[config.mk]
export PLATFORM = asap7
export DESIGN_NAME = aes_key_expand_128
export DESIGN_NICKNAME = d
export VERILOG_FILES = /design/src/rtl/aes_key_expand_128.sv
export SDC_FILE = /design/constraint.sdc
export NUM_CORES = 1
export LEC_CHECK = 0
export BUFFER_PORTS_ARGS = -buffer_cell BUFx4_ASAP7_75t_R
export CELL_PAD_IN_SITES_DETAIL_PLACEMENT = 2
export CELL_PAD_IN_SITES_GLOBAL_PLACEMENT = 2
export CORE_AREA = 1 1 31.8 28.9
export CORNER = TC
export DETAILED_ROUTE_END_ITERATION = 6
export DIE_AREA = 0 0 32.8 29.9
export PLACE_DENSITY = 0.69
export SLEW_MARGIN = 20
export SYNTH_ARGS = -nofsm -noshare
export SYNTH_HDL_FRONTEND = slang
export SYNTH_SLANG_ARGS = --single-unit
[constraint.sdc]
# times in ps, capacitances in fF
create_clock -name clk -period 940 [get_ports clk]
set_clock_uncertainty 15 [all_clocks]
set_input_delay 188 -clock clk [delete_from_list [all_inputs] [get_ports clk]]
set_output_delay 188 -clock clk [all_outputs]
set_load 0.5 [all_outputs]
[src/rtl/aes_key_expand_128.sv]
// ---------------------------------------------------------------------------
// aes_key_expand_128
// Iterative AES-128 key schedule. One schedule step per cycle, S-box built
// on the GF((2^4)^2) composite field. Round keys leave on a valid/ready
// stream, either 0..10 on the fly (REVERSE=0) or 10..0 after a full
// pre-expansion into an internal key store (REVERSE=1).
//
// Ports
//   clk       clock, all state on rising edge
//   rst       asynchronous active-high reset
//   start     start request, sampled only in IDLE
//   key_in    cipher key, byte 0 = bits [127:120], sampled on accepted start
//   busy      high from the cycle after accepted start through the done cycle
//   rk_valid  round key on rk_out is valid
//   rk_ready  consumer accepts rk_out when rk_valid && rk_ready
//   rk_out    round key
//   rk_idx    round number of rk_out (0..10)
//   done      pulse on the cycle the last round key is accepted
// ---------------------------------------------------------------------------
module aes_key_expand_128 #(
   parameter bit REVERSE = 1'b0
) (
   input  logic         clk,
   input  logic         rst,
   input  logic         start,
   input  logic [127:0] key_in,
   output logic         busy,
   output logic         rk_valid,
   input  logic         rk_ready,
   output logic [127:0] rk_out,
   output logic [3:0]   rk_idx,
   output logic         done
);

   localparam int unsigned KEY_W  = 128;
   localparam int unsigned IDX_W  = 4;
   localparam int unsigned N_KEYS = 11;
   localparam logic [IDX_W-1:0] LAST_RND  = IDX_W'(N_KEYS - 1);
   localparam logic [7:0]       RCON_INIT = 8'h01;

   typedef enum logic [1:0] {
      ST_IDLE   = 2'd0,
      ST_EXPAND = 2'd1,
      ST_EMIT   = 2'd2
   } state_t;

   // ---------------- composite-field S-box ----------------
   // GF(2^2) multiply
   function automatic logic [1:0] mul_gf2(input logic [1:0] a, input logic [1:0] b);
      return {(a[1] & b[1]) ^ (a[0] & b[1]) ^ (a[1] & b[0]),
              (a[1] & b[1]) ^ (a[0] & b[0])};
   endfunction

   // GF(2^2) multiply by phi = {10}
   function automatic logic [1:0] mul_phi(input logic [1:0] a);
      return {a[1] ^ a[0], a[1]};
   endfunction

   // GF(2^4) multiply over GF(2^2)
   function automatic logic [3:0] mul_nibble(input logic [3:0] a, input logic [3:0] b);
      logic [1:0] hh;
      logic [1:0] ss;
      logic [1:0] ll;
      hh = mul_gf2(a[3:2], b[3:2]);
      ss = mul_gf2(a[3:2] ^ a[1:0], b[3:2] ^ b[1:0]);
      ll = mul_gf2(a[1:0], b[1:0]);
      return {ss ^ ll, mul_phi(hh) ^ ll};
   endfunction

   function automatic logic [3:0] square_nibble(input logic [3:0] a);
      return {a[3], a[3] ^ a[2], a[2] ^ a[1], a[3] ^ a[1] ^ a[0]};
   endfunction

   // GF(2^4) multiply by lambda = {1100}
   function automatic logic [3:0] mul_lambda(input logic [3:0] a);
      return {a[2] ^ a[0], a[3] ^ a[2] ^ a[1] ^ a[0], a[3], a[2]};
   endfunction

   function automatic logic [3:0] invert_nibble(input logic [3:0] a);
      logic [3:0] q;
      q[3] = a[3] ^ (a[3] & a[2] & a[1]) ^ (a[3] & a[0]) ^ a[2];
      q[2] = (a[3] & a[2] & a[1]) ^ (a[3] & a[2] & a[0]) ^ (a[3] & a[0]) ^ a[2]
           ^ (a[2] & a[1]);
      q[1] = a[3] ^ (a[3] & a[2] & a[1]) ^ (a[3] & a[1] & a[0]) ^ a[2]
           ^ (a[2] & a[0]) ^ a[1];
      q[0] = (a[3] & a[2] & a[1]) ^ (a[3] & a[2] & a[0]) ^ (a[3] & a[1])
           ^ (a[3] & a[1] & a[0]) ^ (a[3] & a[0]) ^ a[2] ^ (a[2] & a[1])
           ^ (a[2] & a[1] & a[0]) ^ a[1] ^ a[0];
      return q;
   endfunction

   // GF(2^8) polynomial basis -> composite basis
   function automatic logic [7:0] isomorph(input logic [7:0] a);
      return {a[7] ^ a[5],
              a[7] ^ a[6] ^ a[4] ^ a[3] ^ a[2] ^ a[1],
              a[7] ^ a[5] ^ a[3] ^ a[2],
              a[7] ^ a[5] ^ a[3] ^ a[2] ^ a[1],
              a[7] ^ a[6] ^ a[2] ^ a[1],
              a[7] ^ a[4] ^ a[3] ^ a[2] ^ a[1],
              a[6] ^ a[4] ^ a[1],
              a[6] ^ a[1] ^ a[0]};
   endfunction

   // composite basis -> GF(2^8) polynomial basis
   function automatic logic [7:0] inv_isomorph(input logic [7:0] a);
      return {a[7] ^ a[6] ^ a[5] ^ a[1],
              a[6] ^ a[2],
              a[6] ^ a[5] ^ a[1],
              a[6] ^ a[5] ^ a[4] ^ a[2] ^ a[1],
              a[5] ^ a[4] ^ a[3] ^ a[2] ^ a[1],
              a[7] ^ a[4] ^ a[3] ^ a[2] ^ a[1],
              a[5] ^ a[4],
              a[6] ^ a[5] ^ a[4] ^ a[2] ^ a[0]};
   endfunction

   function automatic logic [7:0] affine(input logic [7:0] a);
      return a ^ {a[6:0], a[7]} ^ {a[5:0], a[7:6]} ^ {a[4:0], a[7:5]}
               ^ {a[3:0], a[7:4]} ^ 8'h63;
   endfunction

   function automatic logic [7:0] sbox(input logic [7:0] x);
      logic [7:0] t;
      logic [3:0] s;
      logic [3:0] d;
      logic [3:0] di;
      t  = isomorph(x);
      s  = t[7:4] ^ t[3:0];
      d  = mul_lambda(square_nibble(t[7:4])) ^ mul_nibble(s, t[3:0]);
      di = invert_nibble(d);
      return affine(inv_isomorph({mul_nibble(t[7:4], di), mul_nibble(s, di)}));
   endfunction

   function automatic logic [7:0] xtime(input logic [7:0] a);
      return {a[6:0], 1'b0} ^ (a[7] ? 8'h1b : 8'h00);
   endfunction

   // ---------------- registers ----------------
   state_t             r_state;
   logic               r_busy;
   logic               r_valid;
   logic [KEY_W-1:0]   r_out;
   logic [IDX_W-1:0]   r_idx;
   logic [7:0]         r_rcon;
   logic [KEY_W-1:0]   r_work;
   logic [IDX_W-1:0]   r_cnt;
   logic [KEY_W-1:0]   r_store [N_KEYS];

   state_t             w_state_nxt;
   logic               w_busy_nxt;
   logic               w_valid_nxt;
   logic [KEY_W-1:0]   w_out_nxt;
   logic [IDX_W-1:0]   w_idx_nxt;
   logic [7:0]         w_rcon_nxt;
   logic [KEY_W-1:0]   w_work_nxt;
   logic [IDX_W-1:0]   w_cnt_nxt;
   logic               w_store_we;
   logic [IDX_W-1:0]   w_store_sel;
   logic [KEY_W-1:0]   w_store_data;

   // ---------------- schedule step ----------------
   logic [KEY_W-1:0]   w_step_in;
   logic [31:0]        w_rot;
   logic [31:0]        w_t;
   logic [31:0]        w_n0, w_n1, w_n2, w_n3;
   logic [KEY_W-1:0]   w_step;
   logic               w_hs;
   logic               w_last;

   // pre-expansion walks r_work; on-the-fly emission steps from the key on display
   assign w_step_in = (r_state == ST_EXPAND) ? r_work : r_out;
   assign w_rot     = {w_step_in[23:0], w_step_in[31:24]};
   assign w_t       = {sbox(w_rot[31:24]), sbox(w_rot[23:16]),
                       sbox(w_rot[15:8]),  sbox(w_rot[7:0])} ^ {r_rcon, 24'h0};
   assign w_n0      = w_step_in[127:96] ^ w_t;
   assign w_n1      = w_step_in[95:64]  ^ w_n0;
   assign w_n2      = w_step_in[63:32]  ^ w_n1;
   assign w_n3      = w_step_in[31:0]   ^ w_n2;
   assign w_step    = {w_n0, w_n1, w_n2, w_n3};

   assign w_hs      = r_valid & rk_ready;
   assign w_last    = REVERSE ? (r_idx == '0) : (r_idx == LAST_RND);

   // ---------------- state register ----------------
   always_ff @(posedge clk or posedge rst) begin
      if (rst) begin
         r_state <= ST_IDLE;
         r_busy  <= 1'b0;
         r_valid <= 1'b0;
         r_out   <= '0;
         r_idx   <= '0;
         r_rcon  <= RCON_INIT;
         r_work  <= '0;
         r_cnt   <= '0;
         for (int unsigned i = 0; i < N_KEYS; i++) begin
            r_store[i] <= '0;
         end
      end else begin
         r_state <= w_state_nxt;
         r_busy  <= w_busy_nxt;
         r_valid <= w_valid_nxt;
         r_out   <= w_out_nxt;
         r_idx   <= w_idx_nxt;
         r_rcon  <= w_rcon_nxt;
         r_work  <= w_work_nxt;
         r_cnt   <= w_cnt_nxt;
         if (w_store_we) begin
            r_store[w_store_sel] <= w_store_data;
         end
      end
   end

   // ---------------- next-state / outputs ----------------
   always_comb begin
      w_state_nxt  = r_state;
      w_busy_nxt   = r_busy;
      w_valid_nxt  = r_valid;
      w_out_nxt    = r_out;
      w_idx_nxt    = r_idx;
      w_rcon_nxt   = r_rcon;
      w_work_nxt   = r_work;
      w_cnt_nxt    = r_cnt;
      w_store_we   = 1'b0;
      w_store_sel  = '0;
      w_store_data = '0;

      case (r_state)
         ST_IDLE: begin
            if (start) begin
               w_busy_nxt = 1'b1;
               w_rcon_nxt = RCON_INIT;
               if (REVERSE) begin
                  w_state_nxt  = ST_EXPAND;
                  w_work_nxt   = key_in;
                  w_cnt_nxt    = IDX_W'(1);
                  w_store_we   = 1'b1;
                  w_store_sel  = '0;
                  w_store_data = key_in;
               end else begin
                  w_state_nxt = ST_EMIT;
                  w_out_nxt   = key_in;
                  w_idx_nxt   = '0;
                  w_valid_nxt = 1'b1;
               end
            end
         end

         ST_EXPAND: begin
            w_work_nxt   = w_step;
            w_cnt_nxt    = r_cnt + IDX_W'(1);
            w_rcon_nxt   = xtime(r_rcon);
            w_store_we   = 1'b1;
            w_store_sel  = r_cnt;
            w_store_data = w_step;
            // round 10 goes straight to the output as it is computed
            if (r_cnt == LAST_RND) begin
               w_state_nxt = ST_EMIT;
               w_out_nxt   = w_step;
               w_idx_nxt   = LAST_RND;
               w_valid_nxt = 1'b1;
               w_rcon_nxt  = RCON_INIT;
            end
         end

         ST_EMIT: begin
            if (w_hs) begin
               if (w_last) begin
                  w_state_nxt = ST_IDLE;
                  w_valid_nxt = 1'b0;
                  w_busy_nxt  = 1'b0;
                  w_rcon_nxt  = RCON_INIT;
               end else if (REVERSE) begin
                  w_out_nxt = r_store[r_idx - IDX_W'(1)];
                  w_idx_nxt = r_idx - IDX_W'(1);
               end else begin
                  w_out_nxt  = w_step;
                  w_idx_nxt  = r_idx + IDX_W'(1);
                  w_rcon_nxt = xtime(r_rcon);
               end
            end
         end

         default: begin
            w_state_nxt = ST_IDLE;
         end
      endcase
   end

   assign busy     = r_busy;
   assign rk_valid = r_valid;
   assign rk_out   = r_out;
   assign rk_idx   = r_idx;
   // must coincide with the final handshake, so it is decoded from the live ready
   assign done     = w_hs & w_last;

endmodule

==> flow_metrics.py, run 1 <==
metrics = {
    "status": {
        "outcome": "complete, no violations",
    },
    "detailed_routing": {
        "drc": 0,
        "wirelength_um": 8071,
        "drt-vias-per-instance": 8.073,
        "vias": 20344,
        "dr.pass1.iters": 5,
        "drt_iter0_drc": 637,
        "wl_per_cell_um": 3.203,
        "postRouteAntennaNets": 0,
    },
    "sta": {
        "fmax_mhz": 1145,
        "finalHoldViolations": 0,
        "finalCriticalPeriod_ps": 873.5,
        "slew_headroom_pct": 32.93,
        "hold_slack_ps": 49.39,
        "period_share_pct": 92.92,
        "worstMarginPinSlew_ps": 214.6,
        "tns_ps": 0,
        "slew_viol_final": 0,
        "finalSetupViolCount": 0,
        "rsz0062_at_grt": "no",
    },
    "yosys": {
        "ys_ff_latch": 141,
        "synth.distinct_cells": 51,
        "seq_area_frac_synth_pct": 21.12,
        "avgSynthCellArea_um2": 0.1319,
        "synth-xor-area-share_pct": 25.16,
        "ys.warnings.count": 1,
        "synthAdderAreaFrac_pct": 0.1556,
        "synth_comb_area_leader": "compound AO/OA/AOI/OAI gates",
        "synth_compound_gate_area_share_pct": 30.37,
        "netlist_area_um2": 253.1,
        "syn-instance-count": 1919,
        "synth_simple_gate_area_share_pct": 16.20,
        "yosys_most_used_dff": "DFFASRHQNx1",
        "ys_async_sr_fraction_pct": 100.0,
    },
    "layout": {
        "n_antenna_cell": 0,
        "design_area_um2": 293.6,
        "final_common_cell": "XNOR2x2",
        "area.growth.synth_to_final_pct": 16.02,
        "drive_gt1_share_pct": 42.62,
        "fin_nets": 2382,
        "mostFrequentLayoutCells": "XNOR2x2 (276), BUFx4 (266), AO21x1 (185)",
    },
    "clock_tree": {
        "cts_resized": 0,
        "cts.clk_slew.worst_paths_ps": 14,
        "cts_inserted_buffers": 17,
        "clock_latency_ps": 85,
        "htree_num_levels": 4,
        "hold_buffers": 0,
        "post-cts-setup-buffers": 0,
        "clockRootBuffer": "BUFx8",
        "cts_num_sinks": 141,
        "clock_path_buffers": 2,
        "tritoncts": "built",
    },
    "worst_setup_path": {
        "rrSetupSlack_ps": 67,
        "cp_max_fo": 12,
        "r2r-start": "rk_out[7]",
        "worstPathRequired_ps": 985,
        "arrival_ps": 918,
        "reg2reg_to": "rk_out[10]",
        "startpoint_type": "flop",
        "cp-end-kind": "flop",
        "reg2reg_depth": 19,
        "setup.worst_path.class": "flop to flop",
    },
    "placed_design": {
        "place_area_um2": 286.4,
        "place.gp.congestion": 0.5922,
        "io_buffers": 266,
        "dp_hpwl_um": 6169,
    },
    "global_route": {
        "grt_pass1_vias": 19457,
        "use_m4_pct": 3.263,
        "m2_usage_pct": 22.75,
        "grt_pass1_wl_um": 11910,
        "grt_max_degree": 90,
        "top_usage_layer": "M2",
        "use_m3_pct": 19.60,
        "track_usage_pct": 9.753,
        "grt_overflow": 0,
    },
    "floorplan": {
        "core-area_um2": 854.5,
        "start_util_pct": 29.61,
        "chipWidth_um": 32.80,
        "boundaryPins": 267,
        "die_h_um": 29.90,
        "rows": 103,
        "die-area_um2": 980.7,
    },
    "min_path": {
        "worstHoldEndpoint": "r_rcon[2]",
        "worstHoldPathType": "flop to flop",
        "hold_depth": 1,
        "worstHoldStart": "r_rcon[1]",
    },
    "flow_run": {
        "drv_cap": 0,
    },
}
-- flip-flops by register name, indices dropped and copies added (netlist names) --
| signal | count |
|---|---|
| busy | 1 |
| r_rcon | 8 |
| rk_idx | 4 |
| rk_out | 128 |
-- cell type report --
type                       count  area (um2)
clock buffer                  24       6.590
clock inverter                 7      0.6124
fill                        4765       560.9
inverter                     174       7.655
multi-input combinational   1483       181.9
sequential                   141       53.45
tap                          258       7.523
tie                          141       6.167
timing repair buffer         292       29.66
-- per-layer routing --
metal | vias up | routed length (um)
M5 | 0 | 198
M6 | 0 | 0
M2 | 11806 | 3276
M7 | - | 0
M3 | 1031 | 3913
M1 | 7296 | -
M4 | 211 | 682
-- Yosys cell counts (56+ instances only) --
cell,count,area (um2)
XNOR2x2,276,44.26
OAI21x1,69,8.048
AO32x1,71,8.281
AO21x1,186,16.27
OA21x2,74,7.552
NAND2x1,66,5.774
BUFx2,86,6.269
OR3x1,56,4.899
DFFASRHQNx1,141,53.45
XOR2x2,61,9.783
AND3x1,63,5.511
AND2x2,99,8.661
INVx1,174,7.611
AO221x1,80,11.66
-- through the flow --
step	setup slack, ps	utilization [%]	cells
5_1_grt	36.68	34.36	2520
3_3_place_gp	83.30	33.51	2489
2_1_floorplan	172.9	-	2059
4_1_cts	61.97	34.36	2520
3_5_place_dp	68.50	33.51	2489
6_report	66.51	34.36	2520
-- critical path: stages (launching register included) --
cell and delay, ps:
DFFASRHQNx1 89, XNOR2x1 45, XNOR2x2 59, XNOR2x1 55
XNOR2x2 64, NAND3x1 28, AO21x1 29, AND4x1 68
AO21x1 40, AND3x1 28, AO221x1 24, AOI22x1 22
XOR2x2 46, XNOR2x2 42, XOR2x2 37, XOR2x2 33
XNOR2x1 28, OR5x1 51, NAND2x1 16, AO221x1 22
-- worst max path at each step --
stage / startpoint / slack, ps / endpoint / cells past startpoint
floorplan: rk_out[31] / 173 / rk_out[4] / 22
finish: rk_out[7] / 67 / rk_out[10] / 19
detailed placement: rk_out[7] / 68 / rk_out[10] / 19
global placement: rk_out[7] / 83 / rk_out[10] / 19
global route: rk_out[7] / 37 / rk_out[10] / 19
CTS: rk_out[7] / 62 / rk_out[10] / 19
-- logic make-up (layout without fill, tap and decap cells) --
group | Yosys count | after routing
buf+inv | 294 | 497
fa+ha+maj | 3 | 3
xor+xnor | 392 | 392
compound gates | 651 | 651
simple gates | 437 | 437
other cells | 1 | 141
flops | 141 | 141
Power of run 1 is left out: the tool's default activity adds up to more than one toggle a clock period on the data nets, which glitch-free logic cannot reach.
==> run 2: changes to the inputs <==
clock period = 995 ps   (was 940 ps; I/O delays follow)
==> run 2 against run 1 <==
Effect of this change: via count is 0.15% higher; global-route usage is 0.076 points higher; setup slack better by 56 ps; sequential share of layout area hardly changed; largest cell class unchanged; first-iteration DRC count is 27% lower; critical path depth stayed put; sequential cell count stayed put; register-to-register slack better by 56 ps; critical path type unchanged; final cell count is 0.28% lower.
==> flow_metrics.py, run 2 (same netlist as run 1, synthesis figures left out) <==
metrics = {
    "clock_tree": {
        "clock_latency_ps": 88,
        "cts_num_sinks": 141,
        "post-cts-setup-buffers": 0,
        "cts_resized": 0,
        "cts.clk_slew.worst_paths_ps": 13,
        "cts_inserted_buffers": 17,
        "tritoncts": "built",
        "clock_path_buffers": 2,
        "htree_num_levels": 4,
        "clockRootBuffer": "BUFx8",
        "hold_buffers": 0,
    },
    "placed_design": {
        "dp_hpwl_um": 6219,
        "io_buffers": 266,
        "place_ws_ps": 129.2,
        "place.gp.congestion": 0.5820,
    },
    "detailed_routing": {
        "drt-vias-per-instance": 8.108,
        "vias": 20375,
        "drt_iter0_drc": 462,
        "dr.pass1.iters": 4,
        "dr_wl_m3_um": 3965,
        "drt-m2-wl_um": 3318,
        "postRouteAntennaNets": 0,
        "route.m4.wl_um": 658,
        "wl_per_cell_um": 3.241,
        "top_layer_used": "M5",
        "drc": 0,
        "wirelength_um": 8145,
    },
    "sta": {
        "setup_ws_ps": 122.5,
        "fmax_mhz": 1146,
        "finalCriticalPeriod_ps": 872.5,
        "worstMarginPinSlew_ps": 225.3,
        "slew_headroom_pct": 29.60,
        "slew_viol_final": 0,
        "period_share_pct": 87.69,
        "tns_ps": 0,
        "hold_slack_ps": 52.06,
        "rsz0062_at_grt": "no",
        "finalHoldViolations": 0,
        "finalSetupViolCount": 0,
    },
    "floorplan": {
        "die-area_um2": 980.7,
        "start_util_pct": 29.61,
        "boundaryPins": 267,
        "die_h_um": 29.90,
        "rows": 103,
        "chipWidth_um": 32.80,
        "core-area_um2": 854.5,
    },
    "worst_setup_path": {
        "reg2reg_to": "rk_out[10]",
        "cp_max_fo": 12,
        "setup.worst_path.class": "flop to flop",
        "r2r-start": "rk_out[6]",
        "endpoint": "rk_out[10]",
        "cp-end-kind": "flop",
        "critPathLaunch": "rk_out[6]",
        "startpoint_type": "flop",
        "worstPathRequired_ps": 1040,
        "path_cells": "XNOR2x2 -> XNOR2x2 -> XNOR2x1 -> XNOR2x2 -> NAND3x1 -> AO21x1 -> AND4x1 -> AO21x1 -> AND3x1 -> AO221x1 -> AOI22x1 -> XOR2x2 -> XNOR2x2 -> XOR2x2 -> XOR2x2 -> XNOR2x1 -> OR5x1 -> NAND2x1 -> AO221x1",
        "cp_slowest_cell": "DFFASRHQNx1",
        "rrSetupSlack_ps": 122,
        "slowest_delay_ps": 101,
        "crit_top_cell": "XNOR2x2",
        "reg2reg_depth": 19,
        "arrival_ps": 917,
    },
    "global_route": {
        "grt_pass1_vias": 19322,
        "grt_pass1_wl_um": 11950,
        "grt_max_degree": 95,
        "track_usage_pct": 9.829,
        "grt_overflow": 0,
    },
    "status": {
        "outcome": "complete, no violations",
    },
    "layout": {
        "fin_nets": 2374,
        "area.growth.synth_to_final_pct": 15.74,
        "mostFrequentLayoutCells": "XNOR2x2 (276), BUFx4 (266), AO21x1 (185)",
        "largest_reg_flops": 128,
        "drive_gt1_share_pct": 42.44,
        "final_common_cell": "XNOR2x2",
        "fin_util_pct": 34.27,
        "n_antenna_cell": 0,
    },
    "flow_run": {
        "drv_cap": 0,
    },
    "min_path": {
        "worstHoldPathType": "flop to flop",
    },
}
[run 2: changes by cell type in the layout (fill, tap and decap cells not counted), sizes merged]
cell,delta
BUF,-11
INV,+4
[run 2: worst min-delay path by stage]
| stage | from | to | slack, ps | cells after the start |
|---|---|---|---|---|
| 6_report | r_rcon[4] | r_rcon[4] | 52 | 1 |
| 5_1_grt | r_rcon[4] | r_rcon[4] | 54 | 1 |
| 4_1_cts | r_rcon[6] | r_rcon[6] | 53 | 1 |
| 3_5_place_dp | r_rcon[6] | r_rcon[6] | 53 | 1 |
| 3_3_place_gp | r_rcon[4] | r_rcon[4] | 52 | 1 |
| 2_1_floorplan | r_rcon[3] | r_rcon[3] | 47 | 1 |
[run 2: final cells by class]
cell class / instances / area (um2)
sequential: 141 / 53.45
tap: 258 / 7.523
clock buffer: 21 / 5.934
fill: 4831 / 561.6
clock inverter: 11 / 1.021
timing repair buffer: 284 / 29.19
inverter: 174 / 7.655
tie: 141 / 6.167
multi-input combinational: 1483 / 181.9
[run 2: per-layer routing]
layer	global-route usage [%]	vias up
M1	-	7284
M2	22.71	11915
M3	19.92	1000
M4	3.294	176
M5	1.872	0
M6	0	0
M7	0	-
[run 2: worst max-delay path, delay by kind of cell (launching register included)]
kind / cells / cell delay, ps
xor gates and xnor gates: 9 / 397
and+or+nand+nor: 5 / 190
AOI/OAI and AO/OA: 5 / 138
DFF: 1 / 101
[run 2: through the flow]
step | std cells | cell area (um2)
after floorplan | 2059 | 259.2
after global placement | 2480 | 285.5
after detailed placement | 2480 | 285.5
after CTS | 2512 | 292.4
after global routing | 2513 | 292.9
final | 2513 | 292.9
Power of run 2 is left out for the same reason.
==> run 3: changes to the inputs <==
BUFFER_PORTS_ARGS = -buffer_cell BUFx2_ASAP7_75t_R   (was -buffer_cell BUFx4_ASAP7_75t_R)
==> run 3 against run 2 <==
Effect of this change: first-iteration DRC count up 11%; wire length down 0.17%; sequential share of layout area up 0.51 points; critical endpoint unchanged; highest routed layer unchanged.
==> flow_metrics.py, run 3 (same netlist as run 1, synthesis figures left out) <==
metrics = {
    "clock_tree": {
        "clock_path_buffers": 2,
        "clockRootBuffer": "BUFx8",
        "hold_buffers": 0,
        "cts_num_sinks": 141,
        "tritoncts": "built",
        "post-cts-setup-buffers": 0,
        "cts.clk_slew.worst_paths_ps": 14,
        "clock_latency_ps": 85,
        "cts_inserted_buffers": 17,
        "cts_resized": 0,
        "htree_num_levels": 4,
    },
    "detailed_routing": {
        "wirelength_um": 8131,
        "vias": 20481,
        "wl_per_cell_um": 3.239,
        "drt-vias-per-instance": 8.160,
        "postRouteAntennaNets": 0,
        "dr.pass1.iters": 4,
        "drc": 0,
        "drt_iter0_drc": 511,
    },
    "sta": {
        "finalHoldViolations": 0,
        "finalCriticalPeriod_ps": 881.9,
        "tns_ps": 0,
        "period_share_pct": 88.63,
        "fmax_mhz": 1134,
        "slew_headroom_pct": 25.55,
        "hold_slack_ps": 51.97,
        "worstMarginPinSlew_ps": 238.2,
        "rsz0062_at_grt": "no",
        "finalSetupViolCount": 0,
        "slew_viol_final": 0,
    },
    "worst_setup_path": {
        "slowest_delay_ps": 89,
        "arrival_ps": 927,
        "cp_max_fo": 12,
        "setup.worst_path.class": "flop to flop",
        "startpoint_type": "flop",
        "cp-end-kind": "flop",
        "worstPathRequired_ps": 1040,
        "path_cells": "XNOR2x1 -> XNOR2x2 -> XNOR2x1 -> XNOR2x2 -> NAND3x1 -> AO21x1 -> AND4x1 -> AO21x1 -> AO32x1 -> AOI211x1 -> XNOR2x2 -> XNOR2x1 -> XNOR2x2 -> XOR2x2 -> XOR2x2 -> XNOR2x1 -> OR5x1 -> NAND2x1 -> AO221x1",
        "cp_slowest_cell": "DFFASRHQNx1",
    },
    "layout": {
        "nFillCells": 4860,
        "n_antenna_cell": 0,
        "mostFrequentLayoutCells": "XNOR2x2 (276), BUFx2 (266), AO21x1 (185)",
        "design_area_um2": 284.9,
        "drive_gt1_share_pct": 42.36,
        "fin_nets": 2372,
        "largest_reg_flops": 128,
        "area.growth.synth_to_final_pct": 12.58,
        "final_common_cell": "XNOR2x2",
        "instances_no_fill": 2510,
    },
    "floorplan": {
        "boundaryPins": 267,
        "die-area_um2": 980.7,
        "rows": 103,
        "die_h_um": 29.90,
        "core-area_um2": 854.5,
        "start_util_pct": 29.61,
        "chipWidth_um": 32.80,
    },
    "placed_design": {
        "dp_hpwl_um": 6185,
        "place_area_um2": 277.8,
        "place.gp.congestion": 0.5905,
        "io_buffers": 266,
        "dpl.cell_count": 2479,
    },
    "global_route": {
        "grt_max_degree": 95,
        "track_usage_pct": 9.811,
        "grt_pass1_wl_um": 11950,
        "grt_overflow": 0,
        "grt_pass1_vias": 19526,
    },
    "flow_run": {
        "drv_cap": 0,
    },
    "min_path": {
        "worstHoldPathType": "flop to flop",
    },
    "status": {
        "outcome": "complete, no violations",
    },
}
==> run 3: changes by cell type in the layout (fill, tap and decap cells not counted), sizes merged <==
cell     before  now
BUF         305  302
INV         185  184
CKINVDC       0    1
==> run 3: per-layer routing <==
layer | GRT usage (%) | wire (um)
M2 | 22.53 | 3264
M3 | 19.97 | 3965
M4 | 3.341 | 699
M5 | 1.880 | 201
M6 | 0 | 0
M7 | 0 | 0
==> run 3: worst paths after layout <==
| check | startpoint | to | depth (start not counted) | slack (ps) |
|---|---|---|---|---|
| min reg2reg | r_rcon[2] | r_rcon[2] | 1 | 52 |
| max reg2reg | rk_out[7] | rk_out[10] | 19 | 113 |
| max | rk_out[7] | rk_out[10] | 19 | 113 |
| min in group asynchronous | rst | rk_out[55] | 2 | 123 |
| max in group asynchronous | rst | r_rcon[0] | 3 | 613 |
| min | r_rcon[2] | r_rcon[2] | 1 | 52 |
==> run 3: area by class of cell <==
class / count / area, um2 / area share [%]
clock buffers: 20 / 5.861 / 2.057
clock inverters: 11 / 1.225 / 0.4299
inverters: 174 / 7.655 / 2.687
multi-input cells: 1483 / 181.9 / 63.86
flip-flops and latches: 141 / 53.45 / 18.76
well taps: 258 / 7.523 / 2.641
tie cells: 141 / 6.167 / 2.165
repair buffers: 282 / 21.08 / 7.400
==> run 3: metrics by stage <==
step           worst slack [ps]  utilization [%]
2_1_floorplan             227.9                -
3_3_place_gp              132.2            32.51
3_5_place_dp              118.4            32.51
4_1_cts                   110.4            33.34
5_1_grt                   83.51            33.34
6_report                  113.1            33.34
==> run 3: worst max-delay path, delay by kind of cell (launching register included) <==
| kind | cells | cell delay [ps] |
|---|---|---|
| AOI/OAI and AO/OA | 5 | 145 |
| xor gates and xnor gates | 10 | 433 |
| DFF | 1 | 89 |
| and+or+nand+nor | 4 | 169 |
Power of run 3 is left out for the same reason.
